$ cat src/rtl/word_buffer_write_var.sv
// word_buffer_write_var: variable-length bit packer.
// Variable-length fields are written LSB-first into a 128-bit circular buffer
// and read out as fixed OUTPUTWIDTH-bit words (first-word fall-through). A
// flush pads the trailing partial word with PADBIT so that every accepted bit
// leaves the buffer.
module word_buffer_write_var #(
  parameter int   INPUTWIDTH  = 32,
  parameter int   OUTPUTWIDTH = 40,
  parameter logic PADBIT      = 1'b0
) (
  input  logic                   clk,
  input  logic                   rstn,
  input  logic                   wren,
  input  logic [6:0]             writeLength,
  input  logic [INPUTWIDTH-1:0]  din,
  input  logic                   rden,
  input  logic                   flush,
  output logic [OUTPUTWIDTH-1:0] dout,
  output logic [6:0]             bitsCount,
  output logic                   empty,
  output logic                   full,
  output logic                   flushing
);

  typedef enum logic [1:0] {
    IDLE  = 2'd0,
    PAD   = 2'd1,
    DRAIN = 2'd2
  } state_t;

  localparam logic [6:0] IW7 = 7'(INPUTWIDTH);
  localparam logic [6:0] OW7 = 7'(OUTPUTWIDTH);
  // Enough subtract stages to reduce any 7-bit count below OUTPUTWIDTH.
  localparam int NSUB = 127 / OUTPUTWIDTH;

  logic [127:0] cb_q, cb_d;
  logic [6:0]   wr_addr_q, wr_addr_d;
  logic [6:0]   rd_addr_q, rd_addr_d;
  state_t       state_q;

  logic [6:0]   bits_s;
  logic [6:0]   space_s;
  logic         full_s;
  logic         empty_s;
  logic         wr_ok_s;
  logic         rd_ok_s;
  logic [6:0]   len_s;
  logic [6:0]   rem_s;
  logic [6:0]   pad_len_s;
  logic [6:0]   wlen_s;
  logic [127:0] wdata_s;
  logic [6:0]   off_s;

  // Occupancy and handshake flags, all derived from the pre-edge pointers.
  always_comb begin
    bits_s  = wr_addr_q - rd_addr_q;
    space_s = 7'd127 - bits_s;
    full_s  = (space_s < IW7) | (state_q != IDLE);
    empty_s = (bits_s < OW7);
    wr_ok_s = wren & ~full_s;
    rd_ok_s = rden & ~empty_s;
    if (writeLength > IW7) begin
      len_s = IW7;
    end else begin
      len_s = writeLength;
    end
  end

  // Remainder of the occupancy modulo OUTPUTWIDTH via a subtract chain.
  always_comb begin
    rem_s = bits_s;
    for (int i = 0; i < NSUB; i++) begin
      if (rem_s >= OW7) begin
        rem_s = rem_s - OW7;
      end else begin
        rem_s = rem_s;
      end
    end
    if (rem_s != 7'd0) begin
      pad_len_s = OW7 - rem_s;
    end else begin
      pad_len_s = 7'd0;
    end
  end

  // Select the write source: an accepted field, or padding during PAD.
  always_comb begin
    wdata_s = '0;
    if (wr_ok_s) begin
      wlen_s                   = len_s;
      wdata_s[INPUTWIDTH-1:0] = din;
    end else if (state_q == PAD) begin
      wlen_s  = pad_len_s;
      wdata_s = {128{PADBIT}};
    end else begin
      wlen_s = 7'd0;
    end
  end

  // Next buffer contents and pointers; each cell takes the bit at its offset from wrAddr.
  always_comb begin
    cb_d  = cb_q;
    off_s = 7'd0;
    for (int i = 0; i < 128; i++) begin
      off_s = 7'(i) - wr_addr_q;
      if (off_s < wlen_s) begin
        cb_d[i] = wdata_s[off_s];
      end else begin
        cb_d[i] = cb_q[i];
      end
    end
    wr_addr_d = wr_addr_q + wlen_s;
    if (rd_ok_s) begin
      rd_addr_d = rd_addr_q + OW7;
    end else begin
      rd_addr_d = rd_addr_q;
    end
  end

  // Storage, pointers and flush FSM.
  always_ff @(posedge clk or negedge rstn) begin
    if (!rstn) begin
      cb_q      <= '0;
      wr_addr_q <= 7'd0;
      rd_addr_q <= 7'd0;
      state_q   <= IDLE;
    end else begin
      cb_q      <= cb_d;
      wr_addr_q <= wr_addr_d;
      rd_addr_q <= rd_addr_d;
      case (state_q)
        IDLE: begin
          if (flush) begin
            state_q <= PAD;
          end else begin
            state_q <= IDLE;
          end
        end
        PAD: begin
          state_q <= DRAIN;
        end
        DRAIN: begin
          if (bits_s == 7'd0) begin
            state_q <= IDLE;
          end else begin
            state_q <= DRAIN;
          end
        end
        default: begin
          state_q <= IDLE;
        end
      endcase
    end
  end

  // FWFT word: the OUTPUTWIDTH bits starting at rdAddr, wrapping modulo 128.
  always_comb begin
    dout = '0;
    for (int k = 0; k < OUTPUTWIDTH; k++) begin
      dout[k] = cb_q[rd_addr_q + 7'(k)];
    end
  end

  // Status outputs.
  always_comb begin
    bitsCount = bits_s;
    empty     = empty_s;
    full      = full_s;
    flushing  = (state_q != IDLE);
  end

endmodule

$ cat config.mk
export PLATFORM = ihp-sg13g2
export DESIGN_NAME = word_buffer_write_var
export DESIGN_NICKNAME = d
export VERILOG_FILES = /design/src/rtl/word_buffer_write_var.sv
export SDC_FILE = /design/constraint.sdc
export NUM_CORES = 1
export LEC_CHECK = 0
export BUFFER_PORTS_ARGS = -buffer_cell sg13g2_buf_4
export CORE_MARGIN = 17
export CORE_UTILIZATION = 55
export DETAILED_ROUTE_END_ITERATION = 12
export HOLD_SLACK_MARGIN = 0.06
export PLACE_DENSITY_LB_ADDON = 0.15
export SYNTH_ARGS = -nofsm -noshare
export SYNTH_HDL_FRONTEND = slang
export SYNTH_SLANG_ARGS = --single-unit
$ cat constraint.sdc
create_clock -name clk -period 3 [get_ports clk]
set_clock_uncertainty 0.2 [all_clocks]
set_input_delay 0.15 -clock clk [delete_from_list [all_inputs] [get_ports clk]]
set_output_delay 0.15 -clock clk [all_outputs]
set_load 0.01 [all_outputs]
==> qor_table.md, run 1 <==
| Group | Parameter | Value |
|---|---|---|
| routing | Sum of routed wire segments on Metal2 | 42100 um |
| yosys | Synth unique cells | 40 |
| routing | Wire length on Metal3 | 45900 um |
| sta | Highest achievable clock rate | 320 MHz |
| clock network | Root buffer cell | buf_8 |
| yosys | Synth Flop Type | dfrbpq_1 |
| floorplanning | Core outline area | 0.0627 mm^2 |
| finish | Layout cell share with drive strength beyond 1 | 15.2% |
| grt | Number of global-route vias before repair | 19700 |
| setup path | Endpoint of the worst register-to-register path | cb_q[108]$_DFFE_PN0N_ |
| yosys | Simple-gate portion of the synthesized area | 21.8% |
| sta | Worst-case setup margin in the final layout | -0.122 ns |
| setup path | CP Max Fanout | 8 |
| yosys | Xor/xnor share of the synthesized area | 4.94% |
| routing | Metal4 routed WL | 5480 um |
| sta | Final Setup Violations | 21 |
| status | Result of the run | finished, violations left |
| setup path | Capture point of the critical path | cb_q[108]$_DFFE_PN0N_ |
| routing | Count of TritonRoute iterations in the first routing pass | 5 |
| yosys | Mapped Nets | 2656 |
| grt | Total congestion overflow after global routing | 0 |
| yosys | Main combinational cell family by area after synthesis | multiplexers |
| setup path | Launch point of the worst reg-to-reg path | wr_addr_q[3]$_DFF_PN0_ |
| setup path | Reg2Reg Setup Slack | -0.12 ns |
| finish | Final net count | 2951 |
| routing | Number of design rule violations left after detail routing | 0 |
| routing | Detailed-route vias per instance | 7.11 |
| setup path | Path depth of the worst reg2reg path | 24 |
| setup path | Category of the worst setup path capture point | flip-flop |
| yosys | Multiplexer area fraction after synthesis | 23.7% |
| floorplanning | Area enclosed by the die boundary | 0.0819 mm^2 |
| floorplanning | I/O pin total | 94 |
| finish | Post-synthesis to final-layout area growth | 15.1% |
| routing | Via count of the routed design | 20700 |
| setup path | Signal arrival time at the worst endpoint | 3.19 ns |
| yosys | Sequential area share after synthesis | 19.8% |
| clock network | Number of buffers on the longest clock path | 3 |
| place | HPWL reported at the end of detailed placement | 75100 um |
| finish | Antenna Cells | 0 |
| clock network | Skew-Pair Late Insertion Delay | 0.40 ns |
| setup path | CP Launch Type | flip-flop |
| place | Quantity of I/O buffers inserted on ports | 93 |
| yosys | Average size of a mapped cell | 13.4 um^2 |
| run | Max-cap violations | 0 |
| yosys | Synthesized flop and latch total | 141 |
| yosys | Combined area of all synthesized cells | 0.0350 mm^2 |
| floorplanning | Die span in x | 286 um |
| finish | Filler instances | 3289 |
| routing | Total detailed-routing wirelength | 93500 um |
| setup path | Data required time at the worst endpoint | 3.07 ns |
| grt | Total routing usage reported by global routing | 14.4% |
| setup path | Start point of the critical path | wr_addr_q[3]$_DFF_PN0_ |
| sta | Slew margin rel. | 74.2% |
| sta | Final Slew Violations | 0 |
| routing | Number of nets with antenna violations after routing | 0 |
| grt | Number of antenna violations at the first check in global routing | 0 |
| yosys | Compound-gate portion of the synthesized area | 19.5% |
| clock network | TritonCTS clock tree | built |
| sta | Final Hold Violating Endpoints | 0 |
| clock network | Sink count of the clock tree | 141 |
| floorplanning | Initial core utilization | 55.7% |
| clock network | Clk pin slew, worst setup/hold paths | 0.03 ns |
| grt | Maximum number of pins on one net before global-route repair | 17 |
| clock network | H-Tree Level Count | 5 |
| grt | Wire length of the first global-routing pass | 138000 um |
| yosys | Ys Warns | 1 |
| clock network | Clock buffer count from CTS | 49 |
| floorplanning | Well tap count | 0 |
| sta | Measured slew at the worst slew-check pin | 0.646 ns |
| place | Routability congestion estimate | 0.535 |
| sta | Final min period | 3.12 ns |
| hold path | Worst hold-check path type | reg -> reg |
| setup path | Critical path class | reg -> reg |
| sta | RSZ-0062 raised after global routing | yes |
| finish | Final core utilization | 64.1% |
| floorplanning | Vertical extent of the die | 286 um |
| routing | Initial detailed-routing violation count | 1556 |
| floorplanning | Core Rows | 66 |
| sta | Final worst-path cycle share | 104% |
| status | Violations in the final reports | max-fanout violations, negative setup slack |
| yosys | Gate Count Post-Synth | 2612 |
| sta | Max-fanout violation count | 1 |
| routing | Routed wirelength normalized by instance count | 32.0 um |
-- logic make-up after synthesis --
group	count (synthesis)
xor gates and xnor gates	119
AOI/OAI and AO/OA	684
and+or+nand+nor	908
DFF	141
buffers and inverters	462
muxes	298
-- per-layer routing --
layer   track usage (%)  vias up  part of all wire [%]
Metal1                -    10000                     -
Metal2             32.1     9797                    45
Metal3             25.6      896                    49
Metal4            0.509       11                   5.9
Metal5           0.0465        -                 0.053
-- per-stage QoR --
stage	area (um^2)	std cells	setup TNS (ns)	setup slack, ns	hold slack (ns)
6_report	40200	2918	-0.518	-0.122	0.121
5_1_grt	40200	2918	-23.02	-0.289	0.0660
4_1_cts	38400	2825	0	0.00349	0.0745
3_5_place_dp	36500	2740	-4.87	-0.161	0.102
3_3_place_gp	36500	2739	0	0.00794	0.0996
2_1_floorplan	35000	2612	0	0.204	0.0365
-- final cells by class --
| cell class | instances | area (um^2) | share of cell area [%] |
|---|---|---|---|
| clock buffer | 49 | 1500 | 3.74 |
| inverter | 67 | 385 | 0.956 |
| timing repair buffer | 639 | 6300 | 15.7 |
| multi-input combinational | 2009 | 25000 | 62.3 |
| clock inverter | 13 | 70.8 | 0.176 |
| sequential | 141 | 6920 | 17.2 |
-- how the worst min path moves through the flow --
stage / from / end / cells after the start
2_1_floorplan: flush / state_q[0]$_DFF_PN0_ / 1
3_3_place_gp: cb_q[67]$_DFFE_PN0N_ / cb_q[67]$_DFFE_PN0N_ / 2
3_5_place_dp: flush / state_q[0]$_DFF_PN0_ / 2
4_1_cts: flush / state_q[0]$_DFF_PN0_ / 3
5_1_grt: wren / wr_addr_q[2]$_DFF_PN0_ / 6
6_report: cb_q[28]$_DFFE_PN0N_ / cb_q[28]$_DFFE_PN0N_ / 2
-- repair_timing --
item,in CTS,in global routing
endpoints found under the hold margin,16,2
resized for setup,23,211
hold buffers,8,2
pin swaps,12,146
setup endpoints to repair,90,157
setup buffers,15,100
-- critical path, cell delays in order, from the launching register on --
cell      delay (ns)
dfrbpq_2        0.21
nand2b_2        0.13
o21ai_1         0.18
buf_1           0.13
xnor2_1         0.08
buf_2           0.11
nor4_2          0.18
or4_1           0.15
a21oi_2         0.07
a221oi_1        0.22
buf_8           0.15
buf_16          0.07
buf_16          0.07
buf_2           0.09
buf_16          0.08
a21oi_2         0.09
buf_1           0.10
nor2_2          0.06
o21ai_1         0.08
o21ai_1         0.09
buf_4           0.15
buf_1           0.08
nor3_2          0.04
a221oi_1        0.13
o21ai_1         0.07
-- flip-flops by register name, indices dropped and copies added (netlist names) --
name and flops:
rd_addr_q 4, wr_addr_q 7, cb_q 128, state_q 2
-- cell usage after synthesis (14+ instances only) --
cell | number | share of area [%]
a21oi_1 | 235 | 6.1
a21o_1 | 60 | 2.2
nand4_1 | 20 | 0.62
mux2_1 | 154 | 8.0
and2_1 | 63 | 1.6
buf_2 | 48 | 1.2
mux4_1 | 144 | 16
nor3_1 | 39 | 1.0
nand3_1 | 111 | 2.9
nor2_1 | 200 | 4.2
nor4_1 | 14 | 0.44
nand2_1 | 285 | 5.9
o21ai_1 | 283 | 7.3
nor2b_1 | 39 | 1.0
nand2b_1 | 50 | 1.3
buf_1 | 326 | 6.8
inv_1 | 65 | 1.0
dfrbpq_1 | 141 | 20
or2_1 | 38 | 0.99
a221oi_1 | 42 | 1.7
a22oi_1 | 50 | 1.6
xnor2_1 | 110 | 4.6
-- cell usage in the layout, fill, tap and decap left out, types with 59 or more instances in the layout --
master / n
buf_1: 402
xnor2_1: 110
a21oi_2: 59
a21oi_1: 189
o21ai_1: 283
dfrbpq_1: 133
and2_1: 61
inv_1: 75
nor2_1: 182
nand2_1: 267
mux4_1: 144
buf_4: 106
mux2_1: 151
buf_2: 93
nand3_1: 111
Power of run 1 is left out: the tool's default activity adds up to more than one toggle a clock period on the data nets, which glitch-free logic cannot reach.
==> run 2, diff against run 1 <==
- clock period: 3 -> 3.3 ns (I/O delays scaled with it)
==> run 2 against run 1 <==
  * The run ends with max-fanout violations unresolved
  * Fmax decreased by 1.1%
  * Register-to-register slack improved by 0.27 ns
  * Global-route usage fell by 0.17 points
  * Setup slack gained 0.27 ns
  * Flip-flop and latch count stayed put
  * Hold slack got worse by 0.015 ns
  * Die area stayed put
  * Via count decreased by 3.1%
  * Cell count shrank 6.6%
  * Wire length down 3.3%
  * Critical path depth down 4
  * Critical path type unchanged
==> qor_table.md, run 2 (synthesis gave the netlist of run 1 again) <==
| Group | Parameter | Value |
|---|---|---|
| clock network | TritonCTS clock tree | built |
| floorplanning | Initial core utilization | 55.7% |
| setup path | Number of gates on the worst path with buffers counted | 20 |
| setup path | Signal arrival time at the worst endpoint | 3.21 ns |
| sta | Final Hold Violating Endpoints | 0 |
| clock network | Clock buffer count from CTS | 49 |
| floorplanning | Die span in x | 286 um |
| finish | Register ranked first by flip-flop count | cb_q |
| finish | Antenna Cells | 0 |
| finish | Post-synthesis to final-layout area growth | 7.41% |
| clock network | Root buffer cell | buf_8 |
| hold path | Startpoint of the lowest-slack hold path | flush |
| finish | Post-route insts no fill | 2725 |
| grt | Total routing usage reported by global routing | 14.2% |
| finish | Leading cell type in the layout, fill and taps excluded | buf_1 |
| setup path | CP Max Fanout | 8 |
| setup path | Category of the worst setup path capture point | flip-flop |
| floorplanning | Area enclosed by the die boundary | 0.0819 mm^2 |
| clock network | H-Tree Level Count | 5 |
| hold path | Worst hold-check path type | in -> reg |
| routing | Via count of the routed design | 20100 |
| floorplanning | Well tap count | 0 |
| clock network | Sink count of the clock tree | 141 |
| sta | Final worst-path cycle share | 95.7% |
| finish | Filler instances | 3460 |
| sta | Max-fanout violation count | 1 |
| setup path | Cell breakdown of the critical path | buf_1 -> nand2b_1 -> buf_1 -> a22oi_1 -> nand4_1 -> buf_2 -> and3_1 -> a221oi_1 -> a221oi_1 -> a221oi_1 -> buf_8 -> buf_1 -> buf_1 -> or3_1 -> a21oi_1 -> a21o_1 -> a22oi_1 -> mux2_1 -> a221oi_1 -> o21ai_1 |
| clock network | Skew-Pair Late Insertion Delay | 0.39 ns |
| finish | Flip-flop count of the largest register, all copies and words added | 128 |
| sta | Highest achievable clock rate | 317 MHz |
| sta | Final Setup Violations | 0 |
| setup path | Endpoint of the worst register-to-register path | cb_q[73]$_DFFE_PN0N_ |
| finish | Final net count | 2758 |
| grt | Number of antenna violations at the first check in global routing | 0 |
| place | Dpl cells | 2634 |
| grt | Total congestion overflow after global routing | 0 |
| floorplanning | Core outline area | 0.0627 mm^2 |
| grt | Wire length of the first global-routing pass | 136000 um |
| place | HPWL reported at the end of detailed placement | 74600 um |
| sta | Measured slew at the worst slew-check pin | 0.686 ns |
| setup path | Critical Path Slowest Stage Cell | dfrbpq_2 |
| finish | Layout cell share with drive strength beyond 1 | 8.40% |
| routing | Count of TritonRoute iterations in the first routing pass | 5 |
| sta | Final Slew Violations | 0 |
| routing | Detailed-route vias per instance | 7.38 |
| setup path | Path depth of the worst reg2reg path | 20 |
| hold path | Terminating pin of the worst hold path | state_q[0]$_DFF_PN0_ |
| clock network | Number of buffers on the longest clock path | 3 |
| hold path | Number of stages on the worst hold path | 3 |
| setup path | Count of buffer and inverter cells on the critical path | 6 |
| grt | Maximum number of pins on one net before global-route repair | 17 |
| grt | Number of global-route vias before repair | 18900 |
| run | Max-cap violations | 0 |
| finish | Regs by FF count | cb_q x128, wr_addr_q x7, rd_addr_q x4 |
| status | Violations in the final reports | max-fanout violations |
| setup path | Slowest cell delay on critical path | 0.22 ns |
| routing | Routed wirelength normalized by instance count | 33.2 um |
| sta | Worst hold slack across all endpoints | 0.106 ns |
| setup path | Launch point of the worst reg-to-reg path | rd_addr_q[4]$_DFFE_PN0P_ |
| setup path | Data required time at the worst endpoint | 3.35 ns |
| routing | Total detailed-routing wirelength | 90400 um |
| floorplanning | Vertical extent of the die | 286 um |
| floorplanning | I/O pin total | 94 |
| finish | Most used cells in the layout excluding fill and tap cells | 307 x buf_1, 283 x o21ai_1, 281 x nand2_1 |
| place | Routability congestion estimate | 0.540 |
| setup path | CP Launch Type | flip-flop |
| sta | Slew margin rel. | 72.6% |
| floorplanning | Core Rows | 66 |
| routing | Number of design rule violations left after detail routing | 0 |
| routing | Number of nets with antenna violations after routing | 0 |
| setup path | Start point of the critical path | rd_addr_q[4]$_DFFE_PN0P_ |
| clock network | Clk pin slew, worst setup/hold paths | 0.03 ns |
| routing | Initial detailed-routing violation count | 1582 |
| sta | Final min period | 3.16 ns |
| place | Quantity of I/O buffers inserted on ports | 93 |
| setup path | Critical path class | reg -> reg |
| status | Result of the run | finished, violations left |
| setup path | Largest delay share family, worst path | compound AO/OA/AOI/OAI gates |
| setup path | Reg2Reg Setup Slack | 0.14 ns |
[run 2: worst max path at each step]
stage / end
6_report: cb_q[73]$_DFFE_PN0N_
5_1_grt: cb_q[73]$_DFFE_PN0N_
3_3_place_gp: cb_q[5]$_DFFE_PN0N_
2_1_floorplan: cb_q[103]$_DFFE_PN0N_
3_5_place_dp: cb_q[22]$_DFFE_PN0N_
4_1_cts: dout[19]
[run 2: timing repair]
item                                    CTS  global route
cloned                                    0             0
hold buffers                              7             0
gates resized for setup                   1            29
hold endpoints to repair                 11             0
setup buffers                             0            22
pin swaps                                 0            17
endpoints found under the setup margin    5           113
[run 2: final cells by class]
| cell class | instances | area, um^2 | area share (%) |
|---|---|---|---|
| Clock buffer | 49 | 1500 | 4.01 |
| Clock inverter | 13 | 70.8 | 0.188 |
| Inverter | 67 | 377 | 1.01 |
| Multi-Input combinational cell | 2009 | 24500 | 65.3 |
| Sequential cell | 141 | 6910 | 18.4 |
| Timing Repair Buffer | 446 | 4150 | 11.1 |
[run 2: worst min-delay path: stages]
cell	delay [ns]
dlygate4sd3_1	0.36
buf_4	0.07
and2_1	0.06
[run 2: through the flow]
stage	setup TNS (ns)	cell area, um^2	utilization, %	setup slack (ns)
floorplan	0	35000	-	0.504
global placement	0	35600	56.7	0.178
detailed placement	0	35600	56.7	0.0852
CTS	0	37200	59.4	0.0165
global route	-0.00373	37600	59.8	-0.00373
finish	0	37600	59.8	0.143
[run 2: layer usage]
metal,share of wire [%],routed length [um],global-route usage [%],up-vias
Metal5,0.044,40,0,-
Metal4,6.1,5500,0.325,14
Metal3,49,44600,25.2,902
Metal2,44,40200,32.0,9554
Metal1,-,-,-,9629
Power of run 2 is left out for the same reason.
==> run 3, diff against run 2 <==
- clock period: 3.3 -> 3.4 ns (I/O delays scaled with it)
==> run 3 against run 2 <==
  * The run still ends with max-fanout violations unresolved
  * Flip-flop and latch count is the same
  * Register-to-register slack is essentially flat
  * Die area is the same
  * Core utilization shrank 0.54 points
  * Hold slack gained 0.0098 ns
  * Fmax shrank 2.7%
  * Wire length grew 1.1%
==> qor_table.md, run 3 (synthesis gave the netlist of run 1 again) <==
| Group | Parameter | Value |
|---|---|---|
| status | Result of the run | finished, violations left |
| status | Violations in the final reports | max-fanout violations |
| routing | Initial detailed-routing violation count | 1483 |
| clock network | Clk pin slew, worst setup/hold paths | 0.03 ns |
| finish | Sequential cell area | 0.00691 mm^2 |
| finish | Flip-flop count of the largest register, all copies and words added | 128 |
| setup path | Slowest cell delay on critical path | 0.30 ns |
| grt | Number of global-route vias before repair | 19100 |
| sta | Final worst-path cycle share | 95.4% |
| clock network | Root buffer cell | buf_8 |
| setup path | Signal arrival time at the worst endpoint | 3.21 ns |
| clock network | TritonCTS clock tree | built |
| clock network | Clock buffer count from CTS | 49 |
| place | HPWL reported at the end of detailed placement | 75400 um |
| run | Max-cap violations | 0 |
| finish | Leading cell type in the layout, fill and taps excluded | nand2_1 |
| sta | Slew margin rel. | 70.4% |
| grt | Metal3 usage | 25.4% |
| setup path | Critical path class | reg -> reg |
| finish | Antenna Cells | 0 |
| setup path | Largest delay share family, worst path | compound AO/OA/AOI/OAI gates |
| clock network | Number of buffers on the longest clock path | 3 |
| floorplanning | Die span in x | 286 um |
| finish | Total area of multi-input combinational cells | 0.0245 mm^2 |
| finish | Register ranked first by flip-flop count | cb_q |
| floorplanning | Area enclosed by the die boundary | 0.0819 mm^2 |
| setup path | Count of buffer and inverter cells on the critical path | 3 |
| setup path | Cell breakdown of the critical path | nand2b_2 -> o21ai_1 -> buf_2 -> nand2_1 -> a221oi_1 -> or4_1 -> a21oi_2 -> a221oi_1 -> buf_4 -> buf_1 -> a21o_1 -> nand3_1 -> a21oi_2 -> nor2_2 -> o21ai_1 -> xnor2_1 |
| finish | Final net count | 2726 |
| setup path | CP Launch Type | flip-flop |
| clock network | H-Tree Level Count | 5 |
| routing | Total detailed-routing wirelength | 91400 um |
| floorplanning | Initial core utilization | 55.7% |
| sta | Highest achievable clock rate | 308 MHz |
| setup path | CP Max Fanout | 7 |
| setup path | Category of the worst setup path capture point | flip-flop |
| hold path | Worst hold-check path type | in -> reg |
| sta | Final Hold Violating Endpoints | 0 |
| finish | Filler instances | 3433 |
| place | Routability congestion estimate | 0.549 |
| setup path | Data required time at the worst endpoint | 3.37 ns |
| clock network | Skew-Pair Late Insertion Delay | 0.38 ns |
| grt | Routing usage on Metal4 | 0.860% |
| floorplanning | Core outline area | 0.0627 mm^2 |
| sta | Final Setup Violations | 0 |
| grt | Number of antenna violations at the first check in global routing | 0 |
| sta | Measured slew at the worst slew-check pin | 0.743 ns |
| routing | Routed wirelength normalized by instance count | 33.9 um |
| sta | Max-fanout violation count | 1 |
| sta | Worst hold slack across all endpoints | 0.116 ns |
| clock network | Sink count of the clock tree | 141 |
| finish | Post-synthesis to final-layout area growth | 6.44% |
| finish | Regs by FF count | cb_q x128, wr_addr_q x7, rd_addr_q x4 |
| grt | GRT Metal2 Usage | 31.8% |
| routing | Number of design rule violations left after detail routing | 0 |
| sta | Final min period | 3.24 ns |
| floorplanning | I/O pin total | 94 |
| grt | Global route hottest layer | Metal2 |
| grt | Wire length of the first global-routing pass | 137000 um |
| routing | Via count of the routed design | 19800 |
| floorplanning | Vertical extent of the die | 286 um |
| setup path | Critical Path Slowest Stage Cell | xnor2_1 |
| sta | Fin Setup TNS | 0 ns |
| floorplanning | Well tap count | 0 |
| grt | Maximum number of pins on one net before global-route repair | 17 |
| finish | Layout cell share with drive strength beyond 1 | 8.02% |
| floorplanning | Core Rows | 66 |
| routing | Number of nets with antenna violations after routing | 0 |
| grt | Total congestion overflow after global routing | 0 |
| finish | Most used cells in the layout excluding fill and tap cells | 284 x nand2_1, 283 x o21ai_1, 283 x buf_1 |
| grt | Total routing usage reported by global routing | 14.4% |
| place | Quantity of I/O buffers inserted on ports | 93 |
| routing | Count of TritonRoute iterations in the first routing pass | 5 |
| sta | Final Slew Violations | 0 |
| routing | Detailed-route vias per instance | 7.36 |
## run 3: changes by cell type in the layout (fill, tap and decap cells not counted), moves of 2 or more
cell      change
nand2b_2      +2
buf_1        -24
nand2b_1      -2
nor3_1        +2
buf_8         -5
buf_2         -4
nand2_1       +3
nor3_2        -2
nand2_2       -3
## run 3: what timing repair did
| action | 4_1_cts | 5_1_grt |
|---|---|---|
| setup endpoints to repair | 0 | 52 |
| setup buffers | 0 | 8 |
| hold endpoints to repair | 21 | 0 |
| hold buffers | 7 | 0 |
| gates resized for setup | 0 | 23 |
## run 3: cell type report
type / count / area share [%]
repair buffers: 414 / 10.3
clock inverters: 13 / 0.190
multi-input cells: 2009 / 65.9
flip-flops and latches: 141 / 18.6
inverters: 67 / 1.02
clock buffers: 49 / 4.04
## run 3: per-layer routing
layer,wire [um],share of wire (%)
Metal5,255,0.28
Metal4,6020,6.6
Metal3,44900,49
Metal2,40200,44
## run 3: stage by stage
stage | util [%] | worst slack, ns | area (um^2) | cells
6_report | 59.3 | 0.156 | 37200 | 2693
5_1_grt | 59.3 | -0.00202 | 37200 | 2693
4_1_cts | 59.1 | 0.00911 | 37100 | 2685
3_5_place_dp | 56.4 | 0.156 | 35400 | 2616
3_3_place_gp | 56.4 | 0.195 | 35400 | 2616
2_1_floorplan | - | 0.604 | 35000 | 2612
## run 3: worst paths after layout
path,startpoint,to,slack (ns),cells past startpoint
max in group asynchronous,rstn,cb_q[77]$_DFFE_PN0N_,1.77,6
max,wr_addr_q[3]$_DFF_PN0_,wr_addr_q[6]$_DFF_PN0_,0.16,16
min reg2reg,cb_q[77]$_DFFE_PN0N_,cb_q[77]$_DFFE_PN0N_,0.12,2
max reg2reg,wr_addr_q[3]$_DFF_PN0_,wr_addr_q[6]$_DFF_PN0_,0.16,16
min in group asynchronous,rstn,cb_q[8]$_DFFE_PN0N_,0.23,2
min,writeLength[3],wr_addr_q[3]$_DFF_PN0_,0.12,5
## run 3: tightest hold or removal path: stages
cell	delay [ns]
buf_4	0.08
a221oi_1	0.09
buf_4	0.10
buf_1	0.10
xnor2_1	0.11
Power of run 3 is left out for the same reason.
